<file path="src/rtl/mem_dump_uart.sv">
// mem_dump_uart
//   Walks a block of 16-bit words in a synchronous RAM and streams each one
//   over an 8N1 UART as four lowercase hex digits followed by CR LF.
//
// Ports
//   clk         single clock
//   reset       synchronous, active-high reset
//   start       request a dump (ignored while busy)
//   start_addr  first word address, latched when start is accepted
//   word_count  number of words to dump, latched when start is accepted
//   mem_rd      read strobe to the RAM (one cycle per word)
//   mem_addr    read address, held between reads
//   mem_q       RAM read data, valid the cycle after mem_rd
//   txd         UART serial output, idle high
//   busy        high from start acceptance until done
//   done        one-cycle pulse when the dump completes
module mem_dump_uart #(
  parameter int CLKS_PER_BIT = 434,
  parameter int ADDR_W       = 8,
  parameter int DATA_W       = 16
) (
  input  logic              clk,
  input  logic              reset,
  input  logic              start,
  input  logic [ADDR_W-1:0] start_addr,
  input  logic [ADDR_W:0]   word_count,
  output logic              mem_rd,
  output logic [ADDR_W-1:0] mem_addr,
  input  logic [DATA_W-1:0] mem_q,
  output logic              txd,
  output logic              busy,
  output logic              done
);

  localparam int BAUD_W = (CLKS_PER_BIT > 1) ? $clog2(CLKS_PER_BIT) : 1;
  localparam logic [BAUD_W-1:0] BAUD_MAX = BAUD_W'(CLKS_PER_BIT - 1);
  localparam logic [BAUD_W-1:0] BAUD_ONE = BAUD_W'(1);
  localparam logic [ADDR_W-1:0] ADDR_ONE = ADDR_W'(1);
  localparam logic [ADDR_W:0]   CNT_ONE  = (ADDR_W + 1)'(1);
  localparam logic [ADDR_W:0]   CNT_ZERO = (ADDR_W + 1)'(0);

  typedef enum logic [2:0] {
    IDLE    = 3'd0,
    READ    = 3'd1,
    CAPTURE = 3'd2,
    SEND    = 3'd3,
    NEXT    = 3'd4,
    FIN     = 3'd5
  } state_t;

  // ASCII for one nibble: '0'-'9' then 'a'-'f'
  function automatic logic [7:0] hex_ascii(input logic [3:0] n);
    logic [7:0] r;
    if (n < 4'd10) begin
      r = 8'h30 + {4'h0, n};
    end else begin
      r = 8'h57 + {4'h0, n};
    end
    return r;
  endfunction

  // Byte idx of the six-byte line for word w: 4 hex digits MS first, CR, LF
  function automatic logic [7:0] dump_byte(input logic [15:0] w, input logic [2:0] idx);
    logic [7:0] r;
    case (idx)
      3'd0:    r = hex_ascii(w[15:12]);
      3'd1:    r = hex_ascii(w[11:8]);
      3'd2:    r = hex_ascii(w[7:4]);
      3'd3:    r = hex_ascii(w[3:0]);
      3'd4:    r = 8'h0D;
      default: r = 8'h0A;
    endcase
    return r;
  endfunction

  // Line level for frame position bit_idx: 0 = start, 1..8 = data LSB first, 9 = stop
  function automatic logic frame_bit(input logic [7:0] b, input logic [3:0] bit_idx);
    logic       r;
    logic [2:0] sel;
    sel = 3'(bit_idx - 4'd1);
    if (bit_idx == 4'd0) begin
      r = 1'b0;
    end else if (bit_idx <= 4'd8) begin
      r = b[sel];
    end else begin
      r = 1'b1;
    end
    return r;
  endfunction

  state_t              state_q, state_d;
  logic [ADDR_W-1:0]   addr_q, addr_d;
  logic [ADDR_W:0]     cnt_q, cnt_d;
  logic [15:0]         shadow_q, shadow_d;
  logic [2:0]          byte_q, byte_d;
  logic [3:0]          bit_q, bit_d;
  logic [BAUD_W-1:0]   baud_q, baud_d;
  logic                txd_q, txd_d;
  logic                busy_q, busy_d;
  logic                done_q, done_d;
  logic                mem_rd_q, mem_rd_d;
  logic [ADDR_W-1:0]   mem_addr_q, mem_addr_d;

  // Next-state, counter and output decode; outputs are computed for the
  // upcoming state so that every port comes straight from a flop.
  always_comb begin
    state_d    = state_q;
    addr_d     = addr_q;
    cnt_d      = cnt_q;
    shadow_d   = shadow_q;
    byte_d     = byte_q;
    bit_d      = bit_q;
    baud_d     = baud_q;
    busy_d     = busy_q;
    done_d     = 1'b0;
    txd_d      = 1'b1;
    mem_rd_d   = 1'b0;
    mem_addr_d = mem_addr_q;

    case (state_q)
      IDLE: begin
        if (start) begin
          addr_d = start_addr;
          cnt_d  = word_count;
          busy_d = 1'b1;
          if (word_count == CNT_ZERO) begin
            state_d = FIN;
          end else begin
            state_d = READ;
          end
        end else begin
          busy_d  = 1'b0;
          state_d = IDLE;
        end
      end
      READ: begin
        busy_d  = 1'b1;
        state_d = CAPTURE;
      end
      CAPTURE: begin
        busy_d   = 1'b1;
        shadow_d = mem_q[15:0];
        byte_d   = 3'd0;
        bit_d    = 4'd0;
        baud_d   = {BAUD_W{1'b0}};
        state_d  = SEND;
      end
      SEND: begin
        busy_d = 1'b1;
        if (baud_q == BAUD_MAX) begin
          baud_d = {BAUD_W{1'b0}};
          if (bit_q == 4'd9) begin
            bit_d = 4'd0;
            if (byte_q == 3'd5) begin
              state_d = NEXT;
            end else begin
              byte_d = byte_q + 3'd1;
            end
          end else begin
            bit_d = bit_q + 4'd1;
          end
        end else begin
          baud_d = baud_q + BAUD_ONE;
        end
      end
      NEXT: begin
        busy_d = 1'b1;
        addr_d = addr_q + ADDR_ONE;
        cnt_d  = cnt_q - CNT_ONE;
        if (cnt_d != CNT_ZERO) begin
          state_d = READ;
        end else begin
          state_d = FIN;
        end
      end
      FIN: begin
        // done rises and busy falls together on the edge leaving FIN
        busy_d  = 1'b0;
        done_d  = 1'b1;
        state_d = IDLE;
      end
      default: begin
        busy_d  = 1'b0;
        state_d = IDLE;
      end
    endcase

    if (state_d == READ) begin
      mem_rd_d   = 1'b1;
      mem_addr_d = addr_d;
    end else begin
      mem_rd_d   = 1'b0;
      mem_addr_d = mem_addr_q;
    end

    if (state_d == SEND) begin
      txd_d = frame_bit(dump_byte(shadow_d, byte_d), bit_d);
    end else begin
      txd_d = 1'b1;
    end
  end

  // State, counters and registered outputs
  always_ff @(posedge clk) begin
    if (reset) begin
      state_q    <= IDLE;
      addr_q     <= {ADDR_W{1'b0}};
      cnt_q      <= CNT_ZERO;
      shadow_q   <= 16'h0000;
      byte_q     <= 3'd0;
      bit_q      <= 4'd0;
      baud_q     <= {BAUD_W{1'b0}};
      txd_q      <= 1'b1;
      busy_q     <= 1'b0;
      done_q     <= 1'b0;
      mem_rd_q   <= 1'b0;
      mem_addr_q <= {ADDR_W{1'b0}};
    end else begin
      state_q    <= state_d;
      addr_q     <= addr_d;
      cnt_q      <= cnt_d;
      shadow_q   <= shadow_d;
      byte_q     <= byte_d;
      bit_q      <= bit_d;
      baud_q     <= baud_d;
      txd_q      <= txd_d;
      busy_q     <= busy_d;
      done_q     <= done_d;
      mem_rd_q   <= mem_rd_d;
      mem_addr_q <= mem_addr_d;
    end
  end

  assign txd      = txd_q;
  assign busy     = busy_q;
  assign done     = done_q;
  assign mem_rd   = mem_rd_q;
  assign mem_addr = mem_addr_q;

endmodule
</file>
<file path="config.mk">
export PLATFORM = asap7
export DESIGN_NAME = mem_dump_uart
export DESIGN_NICKNAME = d
export VERILOG_FILES = /design/src/rtl/mem_dump_uart.sv
export SDC_FILE = /design/constraint.sdc
export NUM_CORES = 1
export LEC_CHECK = 0
export BUFFER_PORTS_ARGS = -buffer_cell BUFx4_ASAP7_75t_R
export CAP_MARGIN = 40
export CELL_PAD_IN_SITES_DETAIL_PLACEMENT = 1
export CELL_PAD_IN_SITES_GLOBAL_PLACEMENT = 1
export CORE_UTILIZATION = 42
export CORNER = TC
export CTS_CLUSTER_DIAMETER = 50
export DETAILED_ROUTE_END_ITERATION = 16
export PLACE_DENSITY_LB_ADDON = 0.15
export RECOVER_POWER = 50
export SLEW_MARGIN = 20
export SYNTH_ARGS = -nofsm -noshare
export SYNTH_HDL_FRONTEND = slang
export SYNTH_SLANG_ARGS = --single-unit
</file>
<file path="constraint.sdc">
# times in ps, capacitances in fF
create_clock -name clk -period 400 [get_ports clk]
set_input_delay 20 -clock clk [delete_from_list [all_inputs] [get_ports clk]]
set_output_delay 20 -clock clk [all_outputs]
set_load 5 [all_outputs]
</file>
==> results of run 1 <==
[flip-flops by register name, summed over array words and instances, names as in the netlist, 3 cells and up]
register / count
baud_q: 9
mem_addr: 8
bit_q: 4
byte_q: 3
state_q: 3
shadow_q: 16
cnt_q: 9
addr_q: 8
[logic make-up after synthesis]
family / after synthesis
buffers and inverters: 105
flip-flops: 64
AND/OR/NAND/NOR: 194
XOR/XNOR: 7
AO/OA/AOI/OAI: 163
[synth_stat cells (8+ instances only)]
master and count:
OA211x2 18, AO32x1 11, AOI21x1 23, OR2x2 10, AND4x1 25, OR3x1 24
NOR2x1 34, AO21x1 46, NAND2x1 29, BUFx2 26, INVx1 73, AND2x2 25
DFFHQNx1 64, OA21x2 23, OAI21x1 16, AO221x1 8, OR5x1 10, AND3x1 19
[cell type report]
class / count / area [sq um]
Fill cell: 1029 / 70.1
Clock buffer: 12 / 1.68
Multi-Input combinational cell: 364 / 38.3
Tap cell: 88 / 2.57
Timing Repair Buffer: 96 / 9.42
Clock inverter: 4 / 0.379
Inverter: 74 / 3.27
Sequential cell: 64 / 18.7
[power groups by stage]
stage	logic (mW)	registers, mW	clock network [mW]
after floorplan	0.118	0.225	0
after global placement	0.155	0.226	0
after detailed placement	0.156	0.226	0
after CTS	0.157	0.218	0.169
after global routing	0.163	0.219	0.176
final	0.156	0.218	0.167
[critical path: stages, from the launching register on]
cell,delay [ps]
DFFHQNx1,64
OR2x2,29
OR5x1,50
OR5x1,58
OA21x2,31
BUFx3,23
AO32x1,27
OA211x2,31
OR5x1,47
AO211x2,26
[timing repair]
item | in CTS | in global routing
hold endpoints to repair | 2 | 2
endpoints found under the setup margin | 0 | 1
gates resized for setup | 0 | 2
setup buffers | 0 | 7
hold buffers | 2 | 2
[path summary, 6_finish.rpt]
| check | start | to | slack [ps] | cells past startpoint |
|---|---|---|---|---|
| worst max-delay path | baud_q[7] | txd | 12 | 9 |
| worst min register to register | cnt_q[2] | cnt_q[2] | 72 | 2 |
| worst max register to register | baud_q[7] | txd | 12 | 9 |
| worst min-delay path | start_addr[0] | addr_q[0] | 6 | 3 |
[per-layer routing]
metal	up-vias	wire (microns)
M1	2055	-
M2	2864	608
M3	208	765
M4	40	95
M5	0	41
M6	0	0
M7	-	0
==> results.toml, run 1 <==
[sta]
relSlewSlack = 0.569
final.setup.worst_slack_ps = 12.0
worst_pin_slew_ps = 138
drv_slew = 0
finalSetupTns_ps = 0
rsz0062_at_grt = "false"
finClkSkew_ps = 4.11
finalSetupViolCount = 0
hold_violations = 0
post-route-min-period_ps = 388
clock.fmax_mhz = 2580
whs_ps = 5.68
final.period_utilization = 0.970

[logic_synthesis]
synth-simple-area-share = 0.291
netlist_area_sq_um = 62.4
ys.flop_type = "DFFHQNx1"
synth_compound_area_frac = 0.302
synth.distinct_cells = 39
ys_seq_elements = 64
synthTopCellsByArea = "DFFHQNx1 (30%), AO21x1 (6.4%), INVx1 (5.1%)"
ys_warn_count = 1
synth_xor_area_frac = 0.0180
ys_seq_area_frac = 0.299
avgSynthCellArea_sq_um = 0.117
synth_comb_area_leader = "compound AO/OA/AOI/OAI gates"
synth-adder-area-share = 0
postSynthCellCount = 533
synth_area_leader_cell = "DFFHQNx1"
synth_nets = 569
synth_top_area_share = 0.299
ys_async_sr_fraction = 0

[clock_network]
clock-root-buffer = "BUFx4"
clock_path_buffers = 2
cts_tree = "done"
numCtsBuffers = 9
cts_max_level = 3
insertion_delay_ps = 64
cts_num_sinks = 64
clk_pin_slew_ps = 25

[cells_and_area]
final_core_util = 0.514
layout_commonest_cell = "INVx1"
diodes = 0
final_cell_mix = "INVx1 (73), DFFHQNx1 (63), BUFx4 (56)"
fin_cells = 702
drive_gt1_frac = 0.344
syn_to_final_growth_pct = 19.0
design_area_sq_um = 74.2
finalNetCount = 645

[global_route]
grt_start_max_net_pins = 36
grt_pass1_vias = 5044
grt_pass1_wl_mm = 2.43
use_m3 = 0.201
grt_busiest_layer = "M2"
use_m4 = 0.0225
gr-total-overflow = 0
track_usage = 0.0956
m2_usage = 0.211

[floorplan]
dieArea_sq_um = 201
dieHeight_microns = 14.2
io_pins = 48
die_width_microns = 14.2
rows = 44
core-area_sq_um = 144
start_util = 0.432

[placed_design]
dp_cells = 675
io_buffer_count = 47
place_area_sq_um = 71.2
hpwlAfterDp_mm = 1.13
gp_congestion = 0.528
post-place-ws_ps = 5.57

[worst_setup_path]
start_kind = "flip-flop"
arrival_ps = 450
worst-path-max-fanout = 7
required_ps = 462
critPathKind = "flip-flop to flip-flop"
endpoint_kind = "flip-flop"

[detailed_routing]
vias = 5167
drt-vias-per-instance = 7.36
ant_nets = 0
drc = 0
routedWlPerCell_microns = 2.15
wl_mm = 1.51
drtIter0Drc = 137
firstDrtPassIters = 4

[job]
drv_cap = 0

[min_path]
hold_class = "input port to flip-flop"

[power_and_ir_drop]
seqPwrFrac = 0.403
power_mw = 0.541
intPower_mw = 0.369
p_leak_nw = 71.0
p_sw_frac = 0.318
switchingPower_mw = 0.172
irDropWorstVdd_mv = 2.11
power-per-cell-area_nw_per_um2 = 7290
clkPwrFrac = 0.309
combPwrFrac = 0.288

[status]
status = "completed"
Power figures use the tool's default switching activity.
==> inputs of run 2 (changes only) <==
MAX_ROUTING_LAYER = M5   (was default)
==> run 2 against run 1 <==
Compared with the run above: register-to-register slack worse by 5 ps; clock power is 18% lower; combinational power hardly changed; critical endpoint unchanged.
==> results.toml, run 2 (synthesized netlist as in run 1, its figures left out) <==
[clock_network]
numCtsBuffers = 9
clock_path_buffers = 2
cts_tree = "done"
insertion_delay_ps = 65
clk_pin_slew_ps = 24
clock-root-buffer = "BUFx4"
cts_num_sinks = 64
cts_max_level = 3

[sta]
finalSetupTns_ps = 0
rsz0062_at_grt = "false"
clock.fmax_mhz = 2550
drv_slew = 0
worst_pin_slew_ps = 137
finalSetupViolCount = 0
finClkSkew_ps = 4.31
final.period_utilization = 0.982
hold_violations = 0
relSlewSlack = 0.573
post-route-min-period_ps = 393
whs_ps = 3.91
final.setup.worst_slack_ps = 7.20

[worst_setup_path]
slowest_delay_ps = 73
critical_path.cell_chain = "INVx1 > OR5x1 > OR5x1 > OA21x2 > AND2x4 > AO21x1 > OA211x2 > OR5x1 > AO211x2"
arrival_ps = 456
cp_slowest_cell = "DFFHQNx1"
critPathKind = "flip-flop to flip-flop"
worst-path-max-fanout = 8
cpMostUsedCell = "OR5x1"
start_kind = "flip-flop"
required_ps = 463
endpoint_kind = "flip-flop"

[detailed_routing]
routedWlPerCell_microns = 2.16
drtIter0Drc = 84
drt-vias-per-instance = 7.33
firstDrtPassIters = 4
ant_nets = 0
drc = 0
vias = 5107
wl_mm = 1.50

[global_route]
grt_pass1_wl_mm = 2.40
use_m4 = 0.0206
use_m3 = 0.201
grt_busiest_layer = "M2"
gr-total-overflow = 0
grt_start_max_net_pins = 36
m2_usage = 0.208
track_usage = 0.123
grt_pass1_vias = 4977

[floorplan]
rows = 44
dieHeight_microns = 14.2
io_pins = 48
core-area_sq_um = 144
start_util = 0.432
die_width_microns = 14.2
dieArea_sq_um = 201

[cells_and_area]
syn_to_final_growth_pct = 17.6
final_cell_mix = "INVx1 (73), DFFHQNx1 (64), BUFx4 (56)"
fillers = 1008
layout_commonest_cell = "INVx1"
regArea_sq_um = 18.7
drive_gt1_frac = 0.337
largest_register_ffs = 16
top_regs = "shadow_q (16), baud_q (9), cnt_q (9)"
diodes = 0
finalNetCount = 640
top_register = "shadow_q"
design_area_sq_um = 73.4
multi_input_area_sq_um = 38.3

[placed_design]
place_area_sq_um = 71.2
hpwlAfterDp_mm = 1.13
post-place-ws_ps = 4.22
io_buffer_count = 47
gp_congestion = 0.586

[power_and_ir_drop]
power-per-cell-area_nw_per_um2 = 6950
irDropWorstVdd_mv = 1.74
p_leak_nw = 69.3
power_mw = 0.510

[min_path]
hold_class = "input port to flip-flop"

[status]
status = "completed"

[job]
drv_cap = 0
==> run 2: worst paths after layout <==
kind              slack (ps)           from          end  cells past startpoint
hold reg to reg           71    shadow_q[8]  shadow_q[8]                      2
setup / recovery           7      baud_q[1]          txd                      9
hold / removal             4  start_addr[6]    addr_q[6]                      4
setup reg to reg           7      baud_q[1]          txd                      9
==> run 2: report_power, final <==
part	leakage [nW]	total, mW	internal [mW]	switching (mW)
sequential	14.2	0.218	0.208	0.00960
clock	1.92	0.137	0.0508	0.0860
combinational	53.2	0.156	0.0747	0.0808
total	69.3	0.510	0.334	0.176
==> run 2: repair_timing <==
item,in CTS,in global routing
endpoints found under the hold margin,2,1
endpoints found under the setup margin,0,1
gates resized for setup,0,1
setup buffers,0,3
hold buffers,2,1
==> run 2: metal layers <==
layer	routed length, microns	up-vias
M7	0	-
M6	0	0
M5	40	0
M4	103	42
M3	760	250
M2	599	2770
M1	-	2045
==> run 2: worst max-delay path, delay by kind of cell, from the launching register on <==
kind	cells	cell delay [ps]
simple gates	4	186
compound gates	4	112
flops	1	73
buf+inv	1	19
==> run 2: layout make-up <==
| cell class | instances | area share |
|---|---|---|
| multi-input combinational | 364 | 0.521 |
| sequential | 64 | 0.254 |
| timing repair buffer | 91 | 0.123 |
| inverter | 74 | 0.0445 |
| tap | 88 | 0.0350 |
| clock buffer | 9 | 0.0125 |
| clock inverter | 7 | 0.00934 |
==> run 2: per-stage QoR <==
step,instances,utilization
after CTS,693,0.505
after detailed placement,675,0.493
after global routing,697,0.508
final,697,0.508
after floorplan,533,-
after global placement,675,0.493
==> inputs of run 3 (changes only) <==
PLACE_DENSITY_LB_ADDON = 0.05   (was 0.15)
==> run 3 against run 2 <==
Compared with the run above: via count about the same; fmax down 0.23%; final cell count down 0.29%; count of clock-buffer cells in the layout up 4; critical path type unchanged; setup slack worse by 0.89 ps; routed wire length about the same; final area unchanged; die area unchanged.
==> results.toml, run 3 (synthesized netlist as in run 1, its figures left out) <==
[status]
status = "completed"

[sta]
post-route-min-period_ps = 394
relSlewSlack = 0.344
whs_ps = 2.98
finalSetupTns_ps = 0
final.period_utilization = 0.984
hold_violations = 0
final.setup.worst_slack_ps = 6.31
clock.fmax_mhz = 2540
rsz0062_at_grt = "false"
finalSetupViolCount = 0
finClkSkew_ps = 3.41
worst_pin_slew_ps = 210
drv_slew = 0

[global_route]
grt_start_max_net_pins = 36
grt_pass1_wl_mm = 2.43
grt_pass1_vias = 5116
track_usage = 0.124
gr-total-overflow = 0

[clock_network]
insertion_delay_ps = 63
cts_max_level = 3
clock-root-buffer = "BUFx4"
clk_pin_slew_ps = 22
clock_path_buffers = 2
numCtsBuffers = 9
cts_num_sinks = 64
cts_tree = "done"

[worst_setup_path]
start_kind = "flip-flop"
endpoint_kind = "flip-flop"
crit_start = "baud_q[8]"
regToRegSetupSlack_ps = 6
required_ps = 460
arrival_ps = 454
r2r-start = "baud_q[8]"
worst-path-max-fanout = 8
critPathKind = "flip-flop to flip-flop"

[power_and_ir_drop]
irDropWorstVdd_mv = 2.24
switchingPower_mw = 0.166
power-per-cell-area_nw_per_um2 = 7360
p_sw_frac = 0.307
seqPwrFrac = 0.403
combPwrFrac = 0.290
p_leak_nw = 69.4
intPower_mw = 0.374
power_mw = 0.540
clkPwrFrac = 0.308

[placed_design]
io_buffer_count = 47
hpwlAfterDp_mm = 1.12
gp_congestion = 0.588
place_area_sq_um = 71.1
dp_cells = 676
post-place-ws_ps = 5.27

[detailed_routing]
drtIter0Drc = 178
drt-vias-per-instance = 7.35
vias = 5106
ant_nets = 0
firstDrtPassIters = 3
routedWlPerCell_microns = 2.16
wl_mm = 1.50
drc = 0

[min_path]
hp-start = "start_addr[6]"
hold_class = "input port to flip-flop"

[floorplan]
start_util = 0.432
io_pins = 48
core-area_sq_um = 144
dieHeight_microns = 14.2
dieArea_sq_um = 201
rows = 44
die_width_microns = 14.2

[cells_and_area]
design_area_sq_um = 73.4
syn_to_final_growth_pct = 17.6
final_cell_mix = "INVx1 (73), DFFHQNx1 (64), BUFx4 (56)"
fillers = 1035
top_regs = "shadow_q (16), baud_q (9), cnt_q (9)"
diodes = 0
layout_commonest_cell = "INVx1"
finalNetCount = 638
regArea_sq_um = 18.7
largest_register_ffs = 16
final_core_util = 0.508
fin_cells = 695
top_register = "shadow_q"
drive_gt1_frac = 0.333
multi_input_area_sq_um = 38.1

[job]
drv_cap = 0
## run 3: final cells by class
class | count | share of cell area
clock buffers | 13 | 0.0250
clock inverters | 3 | 0.00298
inverters | 74 | 0.0445
multi-input cells | 364 | 0.519
flip-flops and latches | 64 | 0.254
well taps | 88 | 0.0350
repair buffers | 89 | 0.119
## run 3: worst max-delay path: stages (launching register included)
cell      delay (ps)
DFFHQNx1          66
OR2x2             31
OR5x1             49
OR5x1             58
OA21x2            34
AND2x4            28
AO21x1            21
OA211x2           30
OR5x1             46
AO211x2           25
## run 3: what timing repair did
action,4_1_cts,5_1_grt
hold buffers,2,0
resized for setup,0,0
endpoints found under the hold margin,2,0
setup buffers,0,1
setup endpoints to repair,0,1
## run 3: path summary, 6_finish.rpt
kind | endpoint | cells past startpoint
worst min-delay path | addr_q[6] | 4
worst min register to register | cnt_q[2] | 2
worst max register to register | txd | 9
worst max-delay path | txd | 9
## run 3: routing by layer
layer / GRT usage / routed length (microns) / vias up
M1: - / - / 2041
M2: 0.212 / 603 / 2805
M3: 0.202 / 771 / 215
M4: 0.0192 / 83 / 45
M5: 0.0291 / 45 / 0
M6: - / 0 / 0
M7: - / 0 / -
## run 3: power by group through the flow
| stage | logic, mW | registers (mW) | clock network, mW |
|---|---|---|---|
| CTS | 0.158 | 0.218 | 0.168 |
| finish | 0.157 | 0.218 | 0.166 |
| floorplan | 0.118 | 0.225 | 0 |
| global placement | 0.156 | 0.225 | 0 |
| detailed placement | 0.156 | 0.226 | 0 |
| global route | 0.164 | 0.219 | 0.176 |
